===== config.mk =====
export PLATFORM = ihp-sg13g2
export DESIGN_NAME = snn_spike_readout_flat
export DESIGN_NICKNAME = d
export VERILOG_FILES = /design/src/rtl/snn_readout_pkg.sv /design/src/rtl/snn_spike_readout_if.sv /design/src/rtl/snn_group_popcount.sv /design/src/rtl/snn_spike_readout.sv /design/src/flat_wrapper.sv
export SDC_FILE = /design/constraint.sdc
export NUM_CORES = 1
export LEC_CHECK = 0
export BUFFER_PORTS_ARGS = -buffer_cell sg13g2_buf_2
export CAP_MARGIN = 10
export CORE_MARGIN = 17
export CORE_UTILIZATION = 45
export CTS_BUF_LIST = sg13g2_buf_4 sg13g2_buf_8 sg13g2_buf_16
export DETAILED_ROUTE_END_ITERATION = 16
export PLACE_DENSITY = 0.63
export SLEW_MARGIN = 0
export SYNTH_ARGS = -nofsm -noshare
export SYNTH_HDL_FRONTEND = slang
export SYNTH_SLANG_ARGS = --single-unit

===== constraint.sdc =====
create_clock -name clk -period 3.68 [get_ports clk]
set_input_delay 0.736 -clock clk [delete_from_list [all_inputs] [get_ports clk]]
set_output_delay 0.736 -clock clk [all_outputs]
set_load 0.02 [all_outputs]

===== src/rtl/snn_readout_pkg.sv =====
// Shared types and helpers for the SNN spike readout: FSM states, saturating add, popcount.
package snn_readout_pkg;

  typedef enum logic [1:0] {
    ACCUM = 2'd0,
    SCAN  = 2'd1,
    DONE  = 2'd2
  } state_t;

  // Helpers work on fixed-width containers; callers cast to their own widths.
  localparam int MAX_SCORE_W = 32;
  localparam int MAX_G       = 512;

  function automatic logic [31:0] sat_add(input logic [31:0] a, input logic [31:0] b,
                                          input int unsigned w);
    logic [32:0] sum;
    logic [32:0] lim;
    lim = (33'd1 << w) - 33'd1;
    sum = {1'b0, a} + {1'b0, b};
    return (sum > lim) ? lim[31:0] : sum[31:0];
  endfunction

  function automatic int unsigned popcount(input logic [MAX_G-1:0] v);
    int unsigned n;
    n = 0;
    for (int i = 0; i < MAX_G; i++) begin
      n += {31'd0, v[i]};
    end
    return n;
  endfunction

endpackage


===== src/rtl/snn_spike_readout_if.sv =====
// Step input and classification result handshake of the spike readout.
interface snn_spike_readout_if #(
  parameter int N       = 96,
  parameter int C       = 4,
  parameter int SCORE_W = 16
);
  localparam int ID_W = (C > 1) ? $clog2(C) : 1;

  logic               step_valid;
  logic [N-1:0]       spikes_vec;
  logic               class_valid;
  logic               class_ready;
  logic [ID_W-1:0]    class_id;
  logic [SCORE_W-1:0] class_score;

  modport master (
    output step_valid, spikes_vec, class_ready,
    input  class_valid, class_id, class_score
  );

  modport slave (
    input  step_valid, spikes_vec, class_ready,
    output class_valid, class_id, class_score
  );
endinterface


===== src/rtl/snn_group_popcount.sv =====
// Counts the set bits of one class's contiguous neuron group.
module snn_group_popcount
  import snn_readout_pkg::*;
#(
  parameter  int G  = 24,
  localparam int CW = $clog2(G + 1)
) (
  input  logic [G-1:0]  grp,
  output logic [CW-1:0] cnt
);

  generate
    if (G < 1 || G > MAX_G) begin : g_bad_group
      $error("snn_group_popcount: G out of supported range");
    end
  endgenerate

  assign cnt = CW'(popcount(MAX_G'(grp)));

endmodule


===== src/rtl/snn_spike_readout.sv =====
// Per-class spike accumulation over T_WIN steps, sequential argmax, valid/ready result.
// Optional per-neuron counters behind `SNN_READOUT_NEURON_CNT_EN.
module snn_spike_readout
  import snn_readout_pkg::*;
#(
  parameter  int N       = 96,
  parameter  int C       = 4,
  parameter  int T_WIN   = 100,
  parameter  int SCORE_W = 16,
  localparam int AW      = (N > 1) ? $clog2(N) : 1
) (
  input  logic                clk,
  input  logic                rstn,
  snn_spike_readout_if.slave  bus,
  output logic                busy,
  output logic                drop_flag,
  input  logic [AW-1:0]       rd_addr,
  output logic [SCORE_W-1:0]  rd_data
);

  localparam int G    = N / C;
  localparam int CW   = $clog2(G + 1);
  localparam int ID_W = (C > 1) ? $clog2(C) : 1;
  localparam int SCW  = $clog2(T_WIN + 1);
  localparam logic [SCW-1:0]  LAST_STEP = SCW'(T_WIN - 1);
  localparam logic [ID_W-1:0] LAST_IDX  = ID_W'(C - 1);

  generate
    if (N % C != 0) begin : g_bad_nc
      $error("snn_spike_readout: N must be a multiple of C");
    end
    if (T_WIN < 1) begin : g_bad_twin
      $error("snn_spike_readout: T_WIN must be at least 1");
    end
    if (SCORE_W > MAX_SCORE_W) begin : g_bad_score_w
      $error("snn_spike_readout: SCORE_W exceeds 32");
    end
  endgenerate

  state_t             state_reg, state_next;
  logic [SCW-1:0]     step_cnt_reg, step_cnt_next;
  logic [SCORE_W-1:0] score_reg [C];
  logic [SCORE_W-1:0] score_next [C];
  logic [SCORE_W-1:0] score_sum [C];
  logic [CW-1:0]      grp_cnt [C];
  logic [ID_W-1:0]    idx_reg, idx_next;
  logic [ID_W-1:0]    best_id_reg, best_id_next, cand_id;
  logic [SCORE_W-1:0] best_score_reg, best_score_next, cand_score;
  logic               class_valid_reg, class_valid_next;
  logic [ID_W-1:0]    class_id_reg, class_id_next;
  logic [SCORE_W-1:0] class_score_reg, class_score_next;
  logic               drop_flag_reg, drop_flag_next;

  genvar gi;
  generate
    for (gi = 0; gi < C; gi++) begin : g_class
      snn_group_popcount #(.G(G)) u_popcount (
        .grp (bus.spikes_vec[gi*G +: G]),
        .cnt (grp_cnt[gi])
      );
      assign score_sum[gi] = SCORE_W'(sat_add(32'(score_reg[gi]), 32'(grp_cnt[gi]), SCORE_W));
    end
  endgenerate

  // Strictly-greater keeps the earlier (lower) index on ties.
  always_comb begin
    cand_id    = best_id_reg;
    cand_score = best_score_reg;
    if (score_reg[idx_reg] > best_score_reg) begin
      cand_id    = idx_reg;
      cand_score = score_reg[idx_reg];
    end
  end

  always_ff @(posedge clk or negedge rstn) begin
    if (!rstn) begin
      state_reg <= ACCUM;
    end else begin
      state_reg <= state_next;
    end
  end

  always_comb begin
    state_next       = state_reg;
    step_cnt_next    = step_cnt_reg;
    idx_next         = idx_reg;
    best_id_next     = best_id_reg;
    best_score_next  = best_score_reg;
    class_valid_next = class_valid_reg;
    class_id_next    = class_id_reg;
    class_score_next = class_score_reg;
    drop_flag_next   = drop_flag_reg;
    for (int c = 0; c < C; c++) begin
      score_next[c] = score_reg[c];
    end

    case (state_reg)
      ACCUM: begin
        if (bus.step_valid) begin
          for (int c = 0; c < C; c++) begin
            score_next[c] = score_sum[c];
          end
          if (step_cnt_reg == LAST_STEP) begin
            step_cnt_next   = '0;
            state_next      = SCAN;
            idx_next        = '0;
            best_id_next    = '0;
            best_score_next = score_sum[0];
          end else begin
            step_cnt_next = step_cnt_reg + 1'b1;
          end
        end
      end
      SCAN: begin
        if (bus.step_valid) drop_flag_next = 1'b1;
        best_id_next    = cand_id;
        best_score_next = cand_score;
        if (idx_reg == LAST_IDX) begin
          state_next       = DONE;
          class_valid_next = 1'b1;
          class_id_next    = cand_id;
          class_score_next = cand_score;
        end else begin
          idx_next = idx_reg + 1'b1;
        end
      end
      DONE: begin
        if (bus.step_valid) drop_flag_next = 1'b1;
        if (bus.class_ready) begin
          class_valid_next = 1'b0;
          state_next       = ACCUM;
          for (int c = 0; c < C; c++) begin
            score_next[c] = '0;
          end
        end
      end
      default: state_next = ACCUM;
    endcase
  end

  always_ff @(posedge clk or negedge rstn) begin
    if (!rstn) begin
      step_cnt_reg    <= '0;
      idx_reg         <= '0;
      best_id_reg     <= '0;
      best_score_reg  <= '0;
      class_valid_reg <= 1'b0;
      class_id_reg    <= '0;
      class_score_reg <= '0;
      drop_flag_reg   <= 1'b0;
      for (int c = 0; c < C; c++) begin
        score_reg[c] <= '0;
      end
    end else begin
      step_cnt_reg    <= step_cnt_next;
      idx_reg         <= idx_next;
      best_id_reg     <= best_id_next;
      best_score_reg  <= best_score_next;
      class_valid_reg <= class_valid_next;
      class_id_reg    <= class_id_next;
      class_score_reg <= class_score_next;
      drop_flag_reg   <= drop_flag_next;
      for (int c = 0; c < C; c++) begin
        score_reg[c] <= score_next[c];
      end
    end
  end

  assign bus.class_valid = class_valid_reg;
  assign bus.class_id    = class_id_reg;
  assign bus.class_score = class_score_reg;
  assign busy            = (state_reg != ACCUM);
  assign drop_flag       = drop_flag_reg;

`ifdef SNN_READOUT_NEURON_CNT_EN
  logic [SCORE_W-1:0] cnt_reg [N];
  logic               cnt_inc, cnt_clr;

  assign cnt_inc = (state_reg == ACCUM) && bus.step_valid;
  assign cnt_clr = (state_reg == DONE) && bus.class_ready;

  always_ff @(posedge clk or negedge rstn) begin
    if (!rstn) begin
      for (int i = 0; i < N; i++) cnt_reg[i] <= '0;
    end else if (cnt_clr) begin
      for (int i = 0; i < N; i++) cnt_reg[i] <= '0;
    end else if (cnt_inc) begin
      for (int i = 0; i < N; i++) begin
        cnt_reg[i] <= SCORE_W'(sat_add(32'(cnt_reg[i]), {31'd0, bus.spikes_vec[i]}, SCORE_W));
      end
    end
  end

  assign rd_data = (int'(rd_addr) < N) ? cnt_reg[rd_addr] : '0;
`else
  logic unused_rd_addr;
  assign unused_rd_addr = ^rd_addr;
  assign rd_data        = '0;
`endif

endmodule

===== src/flat_wrapper.sv =====
// flat-port wrapper written by rule: the top's interface ports become plain ports
module snn_spike_readout_flat import snn_readout_pkg::*;
#(
  parameter  int N       = 96,
  parameter  int C       = 4,
  parameter  int T_WIN   = 100,
  parameter  int SCORE_W = 16,
  localparam int AW      = (N > 1) ? $clog2(N) : 1
)
  (clk, rstn, busy, drop_flag, rd_addr, rd_data, bus_step_valid, bus_spikes_vec, bus_class_ready, bus_class_valid, bus_class_id, bus_class_score);
  snn_spike_readout_if #(.N(N), .C(C), .SCORE_W(SCORE_W)) bus_i ();
  input  logic clk;
  input  logic rstn;
  output logic busy;
  output logic drop_flag;
  input  logic [AW-1:0] rd_addr;
  output logic [SCORE_W-1:0] rd_data;
  input wire logic [$bits(bus_i.step_valid)-1:0] bus_step_valid;
  input wire logic [$bits(bus_i.spikes_vec)-1:0] bus_spikes_vec;
  input wire logic [$bits(bus_i.class_ready)-1:0] bus_class_ready;
  output wire logic [$bits(bus_i.class_valid)-1:0] bus_class_valid;
  output wire logic [$bits(bus_i.class_id)-1:0] bus_class_id;
  output wire logic [$bits(bus_i.class_score)-1:0] bus_class_score;
  assign bus_i.step_valid = bus_step_valid;
  assign bus_i.spikes_vec = bus_spikes_vec;
  assign bus_i.class_ready = bus_class_ready;
  assign bus_class_valid = bus_i.class_valid;
  assign bus_class_id = bus_i.class_id;
  assign bus_class_score = bus_i.class_score;
  snn_spike_readout #(.N(N), .C(C), .T_WIN(T_WIN), .SCORE_W(SCORE_W)) u_core (.clk(clk), .rstn(rstn), .bus(bus_i), .busy(busy), .drop_flag(drop_flag), .rd_addr(rd_addr), .rd_data(rd_data));
endmodule

* Word-level counts from Yosys, hierarchy flattened
Index checks and enable logic that the tools add are counted.
** Word-level totals
- Flip-flop bits (word level) :: 113
- Latch bits :: 0
- RAM bits :: 0
- Memory bits (read-only) :: 0
- Input port bits :: 107
- Output and inout port bits :: 37
- Logic and storage cells :: 170
- Memories kept :: 0
** Cells by class
- $add $sub $neg :: 98
- Multipliers :: 0
- Divide/modulo/power cells :: 0
- Magnitude comparators :: 6
- Equality and inequality tests :: 9
- Shift operators :: 0
- Muxes and demuxes :: 29
- Bitwise operators :: 1
- Reductions and logical operators :: 14
** Operators by type and width (number)
- adder 5 x 1 -> 5 bit :: 76
- two-way mux 16 bit :: 9
- two-way mux 64 bit :: 2
- case mux 64 bit (2 select lines) :: 1
- adder 16 x 5 -> 17 bit :: 4
- > comparator 17 x 16 -> 1 bit (second input constant) :: 4
- binary-select mux 16 bit (select 2 bit) :: 1
- case mux 16 bit (2 select lines) :: 1
- adder 4 x 1 -> 5 bit :: 4
- adder 3 x 1 -> 4 bit :: 4
- > comparator 16 bit :: 1
- two-way mux 2 bit :: 8
- adder 2 x 1 -> 3 bit :: 4
- AND reduction 3 bit :: 3
- adder 1 x 1 -> 2 bit :: 4
- case mux 2 bit (2 select lines) :: 2
- AND reduction 4 bit :: 2
- nonzero test 2 bit :: 4
- adder 7 x 1 -> 7 bit (second input constant) :: 1
- equality test 7 bit (second input constant) :: 1
- two-way mux 7 bit :: 1
- != test 2 bit (second input constant) :: 3
- case mux 2 bit (3 select lines) :: 1
- AND reduction 2 bit :: 3
- other kinds (10) :: 13

* Logic depth before layout (Yosys ltp)
Gate-level depths: netlist of the first run.
- Word-level depth :: 29
- Mapped depth :: 22
- Mapped depth without buffers :: 14

* By module
From an unflattened synthesis of the first run, not the netlist that was laid out.
** Unflattened totals
- Cells, all modules :: 1644
- Area, all modules :: 21351.0 µm²
** Modules (own cells, without submodules)
- snn_spike_readout :: times used 1, cells each 864, area an instance 13135.8 µm², seq. area each 5535.7 µm²
- snn_group_popcount :: times used 4, cells each 195, area an instance 2053.8 µm², seq. area each 0.0 µm²

* Least setup slack after synthesis of the first run
Ideal clock, no wire load.
- Path type :: input port to flip-flop
- Start :: input bus_spikes_vec[55]
- End :: register u_core.score_reg[29] in the netlist's numbering
- Library setup time :: 0.122 ns
- Data arrival time :: 3.104 ns
- Required time :: 3.558 ns
- Path slack :: 0.454 ns
- Stages :: 19
- Path buffers :: 5
- Cells stage by stage :: buf_8 > xor2_1 > xnor2_1 > xnor2_1 > xor2_1 > nor3_1 > nor4_1 > and2_1 > buf_2 > mux2_1 > nor4_2 > a221oi_1 > buf_2 > a221oi_1 > buf_4 > and2_1 > buf_8 > nor2b_1 > mux2_1
** On the way
- Word-level cells in the longest chain between the ends :: 22
** RTL lines
- from (decl) :: RTL line flat_wrapper.sv:19 : input wire logic [$bits(bus_i.spikes_vec)-1:0] bus_spikes_vec;
- adder 5 x 1 -> 5 bit * (17 in a row) :: RTL line snn_readout_pkg.sv:27 : n += {31'd0, v[i]};
- adder 16 x 5 -> 17 bit * :: RTL line snn_readout_pkg.sv:19 : sum = {1'b0, a} + {1'b0, b};
- > comparator 17 x 16 -> 1 bit :: RTL line snn_readout_pkg.sv:20 : return (sum > lim) ? lim[31:0] : sum[31:0];
- two-way mux 16 bit * :: RTL line snn_readout_pkg.sv:20
- two-way mux 64 bit * :: RTL line snn_spike_readout.sv:99 : if (bus.step_valid) begin
- case mux 64 bit (2 select lines) * :: RTL line snn_spike_readout.sv:97 : case (state_reg)
- to (signal, indexed assignment) :: RTL line snn_spike_readout.sv:164 : score_reg[c] <= score_next[c];
- to (decl) :: RTL line snn_spike_readout.sv:42 : logic [SCORE_W-1:0] score_reg [C];
Every way passes the cells marked *; elsewhere a longest branch is shown, timed or not. The select of a mux whose other input is x is not followed.
A chain may end at the register's enable or synchronous reset.

* Worst setup path after layout of the first run
- Start :: input bus_spikes_vec[48]
- End :: register u_core.score_reg[30] in the netlist's numbering
** On the way
- Word-level cells in the longest chain between the ends :: 28
** RTL lines (RTL line)
- adder 1 x 1 -> 2 bit * :: snn_readout_pkg.sv:27
- adder 2 x 1 -> 3 bit * :: snn_readout_pkg.sv:27
- adder 3 x 1 -> 4 bit * :: snn_readout_pkg.sv:27
- adder 4 x 1 -> 5 bit * :: snn_readout_pkg.sv:27
- adder 5 x 1 -> 5 bit * (19 in a row) :: snn_readout_pkg.sv:27
- adder 16 x 5 -> 17 bit * :: snn_readout_pkg.sv:19
- > comparator 17 x 16 -> 1 bit :: snn_readout_pkg.sv:20
- two-way mux 16 bit * :: snn_readout_pkg.sv:20
- two-way mux 64 bit * :: snn_spike_readout.sv:99
- case mux 64 bit (2 select lines) * :: snn_spike_readout.sv:97
Marked as above.

==> results of run 1 <==
-- cell families after synthesis --
kind of cell,synth area share [%]
xor+xnor,11.7
mux,6.00
flops,26.2
compound gates,17.9
simple gates,26.9
buf+inv,11.2
other cells,0.0344
-- placed cells by master (no fill, tap or decap), types with 21 or more instances in the layout --
| master | count |
|---|---|
| buf_1 | 66 |
| nor2_1 | 109 |
| buf_8 | 33 |
| xnor2_1 | 141 |
| a21oi_1 | 108 |
| and3_1 | 25 |
| nor2b_1 | 26 |
| inv_1 | 82 |
| a21o_1 | 40 |
| a22oi_1 | 46 |
| dfrbpq_1 | 113 |
| nand2_1 | 115 |
| a221oi_1 | 44 |
| and2_1 | 66 |
| xor2_1 | 29 |
| nand2b_1 | 52 |
| mux2_1 | 35 |
| o21ai_1 | 123 |
| nand3_1 | 79 |
| nand4_1 | 31 |
| buf_2 | 124 |
| nor3_1 | 43 |
| or2_1 | 21 |
-- final timing paths --
check	to	slack, ns	from	depth (start not counted)
worst max-delay path	u_core.score_reg[30]	0.44	bus_spikes_vec[48]	16
worst min-delay path	u_core.bus.class_score[15]	0.29	u_core.bus.class_score[15]	2
worst max register to register	u_core.score_reg[10]	0.73	u_core.score_reg[0]	16
worst min register to register	u_core.bus.class_score[15]	0.29	u_core.bus.class_score[15]	2
max in group asynchronous	u_core.score_reg[50]	2.25	rstn	4
min in group asynchronous	u_core.idx_reg[1]	0.62	rstn	1
-- through the flow --
step | util, % | cells | hold slack, ns
floorplan | - | 1646 | 0.269
CTS | 49.0 | 1662 | 0.293
global placement | 45.5 | 1598 | 0.273
finish | 49.0 | 1662 | 0.290
detailed placement | 45.5 | 1598 | 0.275
global route | 49.0 | 1662 | 0.307
-- area by class of cell --
class / count / area [µm²]
repair buffers: 190 / 1600
clock buffers: 49 / 1500
flip-flops and latches: 113 / 5540
multi-input cells: 1211 / 13200
clock inverters: 15 / 81.6
inverters: 68 / 372
tie cells: 16 / 116
fillers: 2766 / 23300
-- per-layer routing --
metal,wire (µm),GRT usage [%],up-vias
Metal1,-,-,5681
Metal2,21100,20.4,4872
Metal3,18400,14.0,211
Metal4,1190,0.172,0
Metal5,0,0,-
-- where the power goes --
group	internal [mW]	switching, mW
logic	1.91	2.45
clock network	1.30	0.519
registers	2.10	0.245
-- worst max-delay path, delay by kind of cell --
kind            cells  cell delay (ns)
simple gates        7             1.25
buf+inv             2             0.21
compound gates      7             1.27
==> impl_metrics.toml, run 1 <==
[route]
via_per_inst = 6.48
drc_errors = 0
ant_nets = 0
wl_mm = 40.7
wl_per_cell_um = 24.5
drt_iter0_drc = 609
drt-pass1-iter-count = 4
routed-via-count = 10800

[timing]
setup_ws_ns = 0.437
final_hold_viol_count = 0
slew_viol_final = 0
fin_skew_ns = 0.0138
fmax_mhz = 308
fanout_violations = 1
rsz0062_at_grt = "no"
min_period_ns = 3.24
setup_violations = 0
fin_crit_sh_pct = 88.1
tns_ns = 0
worst_pin_slew_ns = 0.367
max_slew_margin_pct = 85.4

[yosys]
yosys_most_used_dff = "dfrbpq_1"
synth_commonest_cells = "buf_1 (191), xnor2_1 (141), o21ai_1 (123), nand2_1 (115), dfrbpq_1 (113)"
synthTopCellsByArea = "dfrbpq_1 (26%), xnor2_1 (9.7%), buf_1 (6.6%)"
synth_largest_area_cell = "dfrbpq_1"
syn_area_per_cell_um2 = 12.9
yosys_warnings = 1
ys_seq_elements = 113
syn_inst = 1631
netlist_area_um2 = 21100
yosysMostFrequentCell = "buf_1"
ys_types = 40
netlist.area_leader.share_pct = 26.2
yosysSeqAreaShare_pct = 26.2

[die]
die_w_um = 250
start_util_pct = 46.1
dieArea_um2 = 62700
boundaryPins = 144
dieHeight_um = 250
nWellTaps = 0
design.core.area_um2 = 45700
rows = 56

[place]
dpl.hpwl_mm = 32.7
preCtsSetupSlack_ns = 0.0946
place_area_um2 = 20800
place.port_buffers = 120
routabilityCongestion = 0.529

[setup_path]
max_stage_delay_ns = 0.28
end_kind = "flip-flop"
crit_type = "input pin to flip-flop"
required_ns = 3.91
cp_common_cell = "a221oi_1"
cp.arrival_ns = 3.47
critPathSlowestCell = "a221oi_1"
critical_path.startpoint_type = "input pin"
path_cells = "buf_2 -> o21ai_1 -> a21o_1 -> and4_1 -> or4_1 -> nand4_1 -> a221oi_1 -> nand3b_1 -> a22oi_1 -> nor4_2 -> a221oi_1 -> a221oi_1 -> and2_1 -> buf_1 -> a21oi_1 -> nor3_1"
worst-path-max-fanout = 8

[layout]
synthToLayoutAreaGrowth_pct = 6.20
layout-drive-gt1-share_pct = 11.6
nNetsFinal = 1756
largest_reg_flops = 64
n_antenna_cell = 0
fin_area_um2 = 22400

[clock_tree]
cts_buffers = 49
clock_latency_ns = 0.38
cts_resized = 0
postCtsSetupBuffers = 0
cts.sinks = 113
clk_path_buf_depth = 3
path_clk_slew_ns = 0.02
htreeDepth = 5
cts_tree = "built"
cts_hold_buf = 0
root_buffer = "buf_8"

[power]
p_leak_nw = 1570
ir_drop_mv = 11.6
fin_total_pwr_mw = 8.52
power_density_nw_per_um2 = 381

[global_routing]
grt_pass1_vias = 10800
grt_pass1_wl_mm = 65.0
gr-total-overflow = 0
grt_max_degree = 17
antenna_found_initial = 0
grt_usage_pct = 8.49

[min_path]
hold_path.class = "flip-flop to flip-flop"

[outcome]
violations = "max-fanout violations"
status = "complete, but fails checks"

[run]
cap_violations = 0
No activity file was read; power rests on OpenSTA's default activity.
==> inputs of run 2 (changes only) <==
--- a/config.mk
+++ b/config.mk
@@ -5,13 +5,14 @@
 export SDC_FILE = /design/constraint.sdc
 export NUM_CORES = 1
 export LEC_CHECK = 0
+export ABC_AREA = 1
 export BUFFER_PORTS_ARGS = -buffer_cell sg13g2_buf_2
 export CAP_MARGIN = 10
 export CORE_MARGIN = 17
 export CORE_UTILIZATION = 45
 export CTS_BUF_LIST = sg13g2_buf_4 sg13g2_buf_8 sg13g2_buf_16
 export DETAILED_ROUTE_END_ITERATION = 16
-export PLACE_DENSITY = 0.63
+export PLACE_DENSITY = 0.64
 export SLEW_MARGIN = 0
 export SYNTH_ARGS = -nofsm -noshare
 export SYNTH_HDL_FRONTEND = slang
==> impl_metrics.toml, run 2 <==
[timing]
min_period_ns = 3.29
fanout_violations = 1
rsz0062_at_grt = "no"
tns_ns = 0
worst_pin_slew_ns = 0.538
max_slew_margin_pct = 78.5
setup_ws_ns = 0.391
hold_ws_ns = 0.277
fin_crit_sh_pct = 89.4
fmax_mhz = 304
slew_viol_final = 0
fin_skew_ns = 0.00449
final_hold_viol_count = 0
setup_violations = 0

[power]
p_comb_share_pct = 51.7
pwr-share-clk_pct = 20.0
fin_total_pwr_mw = 9.08
ir_drop_mv = 8.61
sw_frac_of_total_pct = 38.2
p_sw_mw = 3.47
p_int_mw = 5.61
power_density_nw_per_um2 = 439
p_leak_nw = 1250
pwr-share-seq_pct = 28.4

[yosys]
yosys_most_used_dff = "dfrbpq_1"
yosysMostFrequentCell = "nand2_1"
yosys_warnings = 1
netlist_area_um2 = 17800
syn_inst = 1502
synthTopCellsByArea = "dfrbpq_1 (31%), nand2_1 (11%), xnor2_1 (11%)"
netlist.area_leader.share_pct = 31.0
syn_area_per_cell_um2 = 11.9
synth_commonest_cells = "nand2_1 (271), inv_1 (211), o21ai_1 (134), xnor2_1 (131), a21oi_1 (127)"
synth_largest_area_cell = "dfrbpq_1"
ys_types = 34
ys_seq_elements = 113
yosysSeqAreaShare_pct = 31.0

[route]
drt_iter0_drc = 421
wl_metal2_mm = 18.5
drt-pass1-iter-count = 5
via_per_inst = 5.50
wl_per_cell_um = 19.7
drc_errors = 0
metal3_length_mm = 14.5
ant_nets = 0
routed-via-count = 9460
wl_mm = 33.9
dr_wl_metal4_um = 843

[setup_path]
cp_common_cell = "xnor2_1"
end_kind = "flip-flop"
crit_type = "input pin to flip-flop"
cp_num_buf_inv = 2
critical_path.startpoint_type = "input pin"
max_stage_delay_ns = 0.21
path_cells = "buf_2 -> xnor2_1 -> xnor2_1 -> xnor2_1 -> xor2_1 -> nand2_1 -> nand2_1 -> xnor2_1 -> a21oi_1 -> xnor2_1 -> xnor2_1 -> xnor2_1 -> o21ai_1 -> nand2_1 -> nand3_1 -> nand3_1 -> nand2_1 -> nand4_1 -> buf_1 -> nor3_1 -> nand4_1 -> a21oi_1 -> nand2b_1"
cp.arrival_ns = 3.54
critPathTopFamily = "XOR/XNOR gates"
critPathSlowestCell = "nor3_1"
worst-path-max-fanout = 4
required_ns = 3.93

[layout]
n_antenna_cell = 0
multi_input_area_um2 = 10600
seq_area_um2 = 5540
synthToLayoutAreaGrowth_pct = 15.8
nNetsFinal = 1814
nFillCells = 2383
largest_reg_flops = 64
final_common_cell = "nand2_1"
fin_util_pct = 52.9
stdcell_count = 1720
mostFrequentLayoutCells = "nand2_1 (271), inv_1 (226), o21ai_1 (134)"
layout-drive-gt1-share_pct = 13.5
fin_area_um2 = 20700

[clock_tree]
htreeDepth = 5
path_clk_slew_ns = 0.02
cts.sinks = 113
cts_buffers = 49
cts_hold_buf = 0
clock_latency_ns = 0.37
clk_path_buf_depth = 3
root_buffer = "buf_8"
cts_tree = "built"

[global_routing]
grt_pass1_vias = 9560
gr-total-overflow = 0
top_usage_layer = "Metal2"
antenna_found_initial = 0
grtUsagemetal3_pct = 13.2
grtUsagemetal4_pct = 0.136
grt_max_degree = 17
metal2_usage_pct = 21.0
grt_pass1_wl_mm = 55.8
grt_usage_pct = 8.36

[place]
place_area_um2 = 19100
routabilityCongestion = 0.541
place.port_buffers = 120
dp_cells = 1655
dpl.hpwl_mm = 27.4
preCtsSetupSlack_ns = -0.0126

[outcome]
status = "complete, but fails checks"
violations = "max-fanout violations"

[die]
dieHeight_um = 233
nWellTaps = 0
dieArea_um2 = 54300
design.core.area_um2 = 39100
rows = 52
start_util_pct = 45.7
die_w_um = 233
boundaryPins = 144

[run]
cap_violations = 0

[min_path]
hold_path.class = "flip-flop to flip-flop"
## run 2: path summary, 6_finish.rpt
kind	depth (start not counted)	slack (ns)	start	to
max in group asynchronous	4	2.33	rstn	u_core.best_score_reg[2]
hold / removal	1	0.28	u_core.step_cnt_reg[3]	u_core.step_cnt_reg[3]
setup reg to reg	21	0.75	u_core.score_reg[48]	u_core.score_reg[62]
hold reg to reg	1	0.28	u_core.step_cnt_reg[3]	u_core.step_cnt_reg[3]
min in group asynchronous	1	0.62	rstn	u_core.step_cnt_reg[5]
setup / recovery	23	0.39	bus_spikes_vec[17]	u_core.score_reg[62]
## run 2: layer usage
layer | vias to the layer above | share of wire [%]
Metal3 | 146 | 43
Metal1 | 5273 | -
Metal4 | 2 | 2.5
Metal5 | - | 0.11
Metal2 | 4039 | 55
## run 2: power groups by stage
stage / sequential, mW / clock [mW] / combinational, mW
after floorplan: 2.57 / 0 / 3.78
after global placement: 2.59 / 0 / 4.59
after detailed placement: 2.59 / 0 / 4.68
after CTS: 2.58 / 1.82 / 4.71
after global routing: 2.62 / 1.90 / 5.34
final: 2.58 / 1.81 / 4.69
## run 2: cell families after synthesis
logic type                Yosys count  synth area share [%]
AOI/OAI and AO/OA                 307                  16.4
xor gates and xnor gates          158                  12.9
buffers and inverters             272                  9.63
DFF                               113                  31.0
other                               1                0.0407
and+or+nand+nor                   651                  30.0
## run 2: repair_timing
| action | in CTS | in global routing |
|---|---|---|
| setup buffers | 0 | 1 |
| resized for setup | 0 | 1 |
| setup endpoints to repair | 0 | 3 |
## run 2: layout make-up
class	instances	area share, %
repair buffers	196	8.06
flip-flops and latches	113	26.8
inverters	215	5.73
clock inverters	15	0.395
tie cells	16	0.562
multi-input cells	1116	51.2
clock buffers	49	7.28
==> inputs of run 3 (changes only) <==
--- a/config.mk
+++ b/config.mk
@@ -8,11 +8,11 @@
 export ABC_AREA = 1
 export BUFFER_PORTS_ARGS = -buffer_cell sg13g2_buf_2
 export CAP_MARGIN = 10
-export CORE_MARGIN = 17
-export CORE_UTILIZATION = 45
+export CORE_MARGIN = 20
+export CORE_UTILIZATION = 40
 export CTS_BUF_LIST = sg13g2_buf_4 sg13g2_buf_8 sg13g2_buf_16
 export DETAILED_ROUTE_END_ITERATION = 16
-export PLACE_DENSITY = 0.64
+export PLACE_DENSITY = 0.6
 export SLEW_MARGIN = 0
 export SYNTH_ARGS = -nofsm -noshare
 export SYNTH_HDL_FRONTEND = slang
==> constraint.sdc (replaced) <==
create_clock -name clk -period 2.8 [get_ports clk]
set_input_delay 0.56 -clock clk [delete_from_list [all_inputs] [get_ports clk]]
set_output_delay 0.56 -clock clk [all_outputs]
set_load 0.02 [all_outputs]
==> impl_metrics.toml, run 3 (synthesis gave the netlist of run 2 again) <==
[outcome]
status = "complete, but fails checks"
violations = "max-fanout violations, negative setup slack"

[layout]
synthToLayoutAreaGrowth_pct = 34.3
n_antenna_cell = 0
largest_reg_flops = 64
mostFrequentLayoutCells = "buf_1 (375), inv_1 (219), nand2_1 (195)"
nNetsFinal = 2142
final_common_cell = "buf_1"
layout-drive-gt1-share_pct = 18.3
stdcell_count = 2048

[setup_path]
critPathTopFamily = "simple AND/OR/NAND/NOR gates"
cp.arrival_ns = 3.27
crit_type = "input pin to flip-flop"
max_stage_delay_ns = 0.16
critical_path.startpoint_type = "input pin"
required_ns = 3.03
end_kind = "flip-flop"
critPathSlowestCell = "nand3_1"
worst-path-max-fanout = 4
cp_num_buf_inv = 6

[timing]
hold_ws_ns = 0.282
fin_skew_ns = 0.00630
min_period_ns = 3.05
worst_pin_slew_ns = 0.440
setup_violations = 79
rsz0062_at_grt = "yes"
slew_viol_final = 0
fin_crit_sh_pct = 109
fanout_violations = 1
fmax_mhz = 328
setup_ws_ns = -0.249
max_slew_margin_pct = 82.5
final_hold_viol_count = 0

[power]
ir_drop_mv = 21.1
pwr-share-seq_pct = 23.8
sw_frac_of_total_pct = 37.9
p_int_mw = 8.85
p_comb_share_pct = 59.5
power_density_nw_per_um2 = 595
pwr-share-clk_pct = 16.7
p_sw_mw = 5.40
p_leak_nw = 1370

[route]
wl_metal2_mm = 21.7
wl_mm = 38.6
wl_per_cell_um = 18.8
ant_nets = 0
routed-via-count = 10500
metal3_length_mm = 16.1
drt_iter0_drc = 416
drt-pass1-iter-count = 4
drc_errors = 0
via_per_inst = 5.15
top_layer = "Metal4"
dr_wl_metal4_um = 829

[die]
boundaryPins = 144
dieHeight_um = 251
dieArea_um2 = 63100
rows = 55
die_w_um = 251
design.core.area_um2 = 43800
start_util_pct = 40.7
nWellTaps = 0

[global_routing]
gr-total-overflow = 0
grt_max_degree = 17
antenna_found_initial = 0
grt_pass1_wl_mm = 61.5
grt_usage_pct = 8.08
grt_pass1_vias = 10500

[clock_tree]
clock_latency_ns = 0.37
clk_path_buf_depth = 3
root_buffer = "buf_8"
cts_buffers = 49
cts.sinks = 113
htreeDepth = 5
cts_tree = "built"
path_clk_slew_ns = 0.02

[place]
dpl.hpwl_mm = 30.1
place.port_buffers = 120
routabilityCongestion = 0.536
dp_cells = 1911

[run]
cap_violations = 0

[min_path]
hold_path.class = "flip-flop to flip-flop"
[run 3: worst paths after layout]
| kind | from | to | slack [ns] | cells after the start |
|---|---|---|---|---|
| setup / recovery | bus_spikes_vec[1] | u_core.best_score_reg[10] | -0.25 | 33 |
| hold / removal | u_core.drop_flag | u_core.drop_flag | 0.28 | 1 |
| setup reg to reg | u_core.score_reg[48] | u_core.best_score_reg[10] | -0.08 | 26 |
| hold reg to reg | u_core.drop_flag | u_core.drop_flag | 0.28 | 1 |
| max in group asynchronous | rstn | u_core.score_reg[33] | 1.63 | 4 |
| min in group asynchronous | rstn | u_core.score_reg[45] | 0.58 | 2 |
[run 3: layout make-up]
type	instances	area (µm²)
clock buffer	49	1500
clock inverter	15	81.6
fill	2620	19800
inverter	215	1210
multi-input combinational	1116	11000
sequential	113	5540
tie	16	116
timing repair buffer	524	4490
[run 3: layer usage]
layer   GRT usage (%)  up-vias
Metal2           20.1     4476
Metal3           12.9      157
Metal4         0.0834        0
Metal1              -     5916
Metal5              0        -
[run 3: what timing repair did]
| item | 4_1_cts | 5_1_grt |
|---|---|---|
| endpoints found under the setup margin | 78 | 91 |
| hold buffers | 0 | 0 |
| endpoints found under the hold margin | 0 | 0 |
| gates resized for setup | 69 | 52 |
| setup buffers | 55 | 28 |
| pin swaps | 42 | 72 |
[run 3: power groups by stage]
| stage | combinational, mW | clock, mW | sequential (mW) |
|---|---|---|---|
| floorplan | 5.10 | 0 | 3.37 |
| finish | 8.48 | 2.38 | 3.39 |
| CTS | 8.24 | 2.39 | 3.39 |
| global route | 9.52 | 2.49 | 3.44 |
| detailed placement | 7.42 | 0 | 3.41 |
| global placement | 7.25 | 0 | 3.40 |
[run 3: stage by stage]
step	util (%)	setup WS (ns)	instance area, µm²	TNS [ns]	power (mW)
floorplan	-	-0.378	18100	-19.95	8.48
global placement	48.3	-0.480	21200	-32.33	10.7
detailed placement	48.3	-0.560	21200	-39.06	10.8
CTS	53.8	-0.128	23600	-4.56	14.0
global route	54.7	-0.484	24000	-32.56	15.5
finish	54.7	-0.249	24000	-12.30	14.3
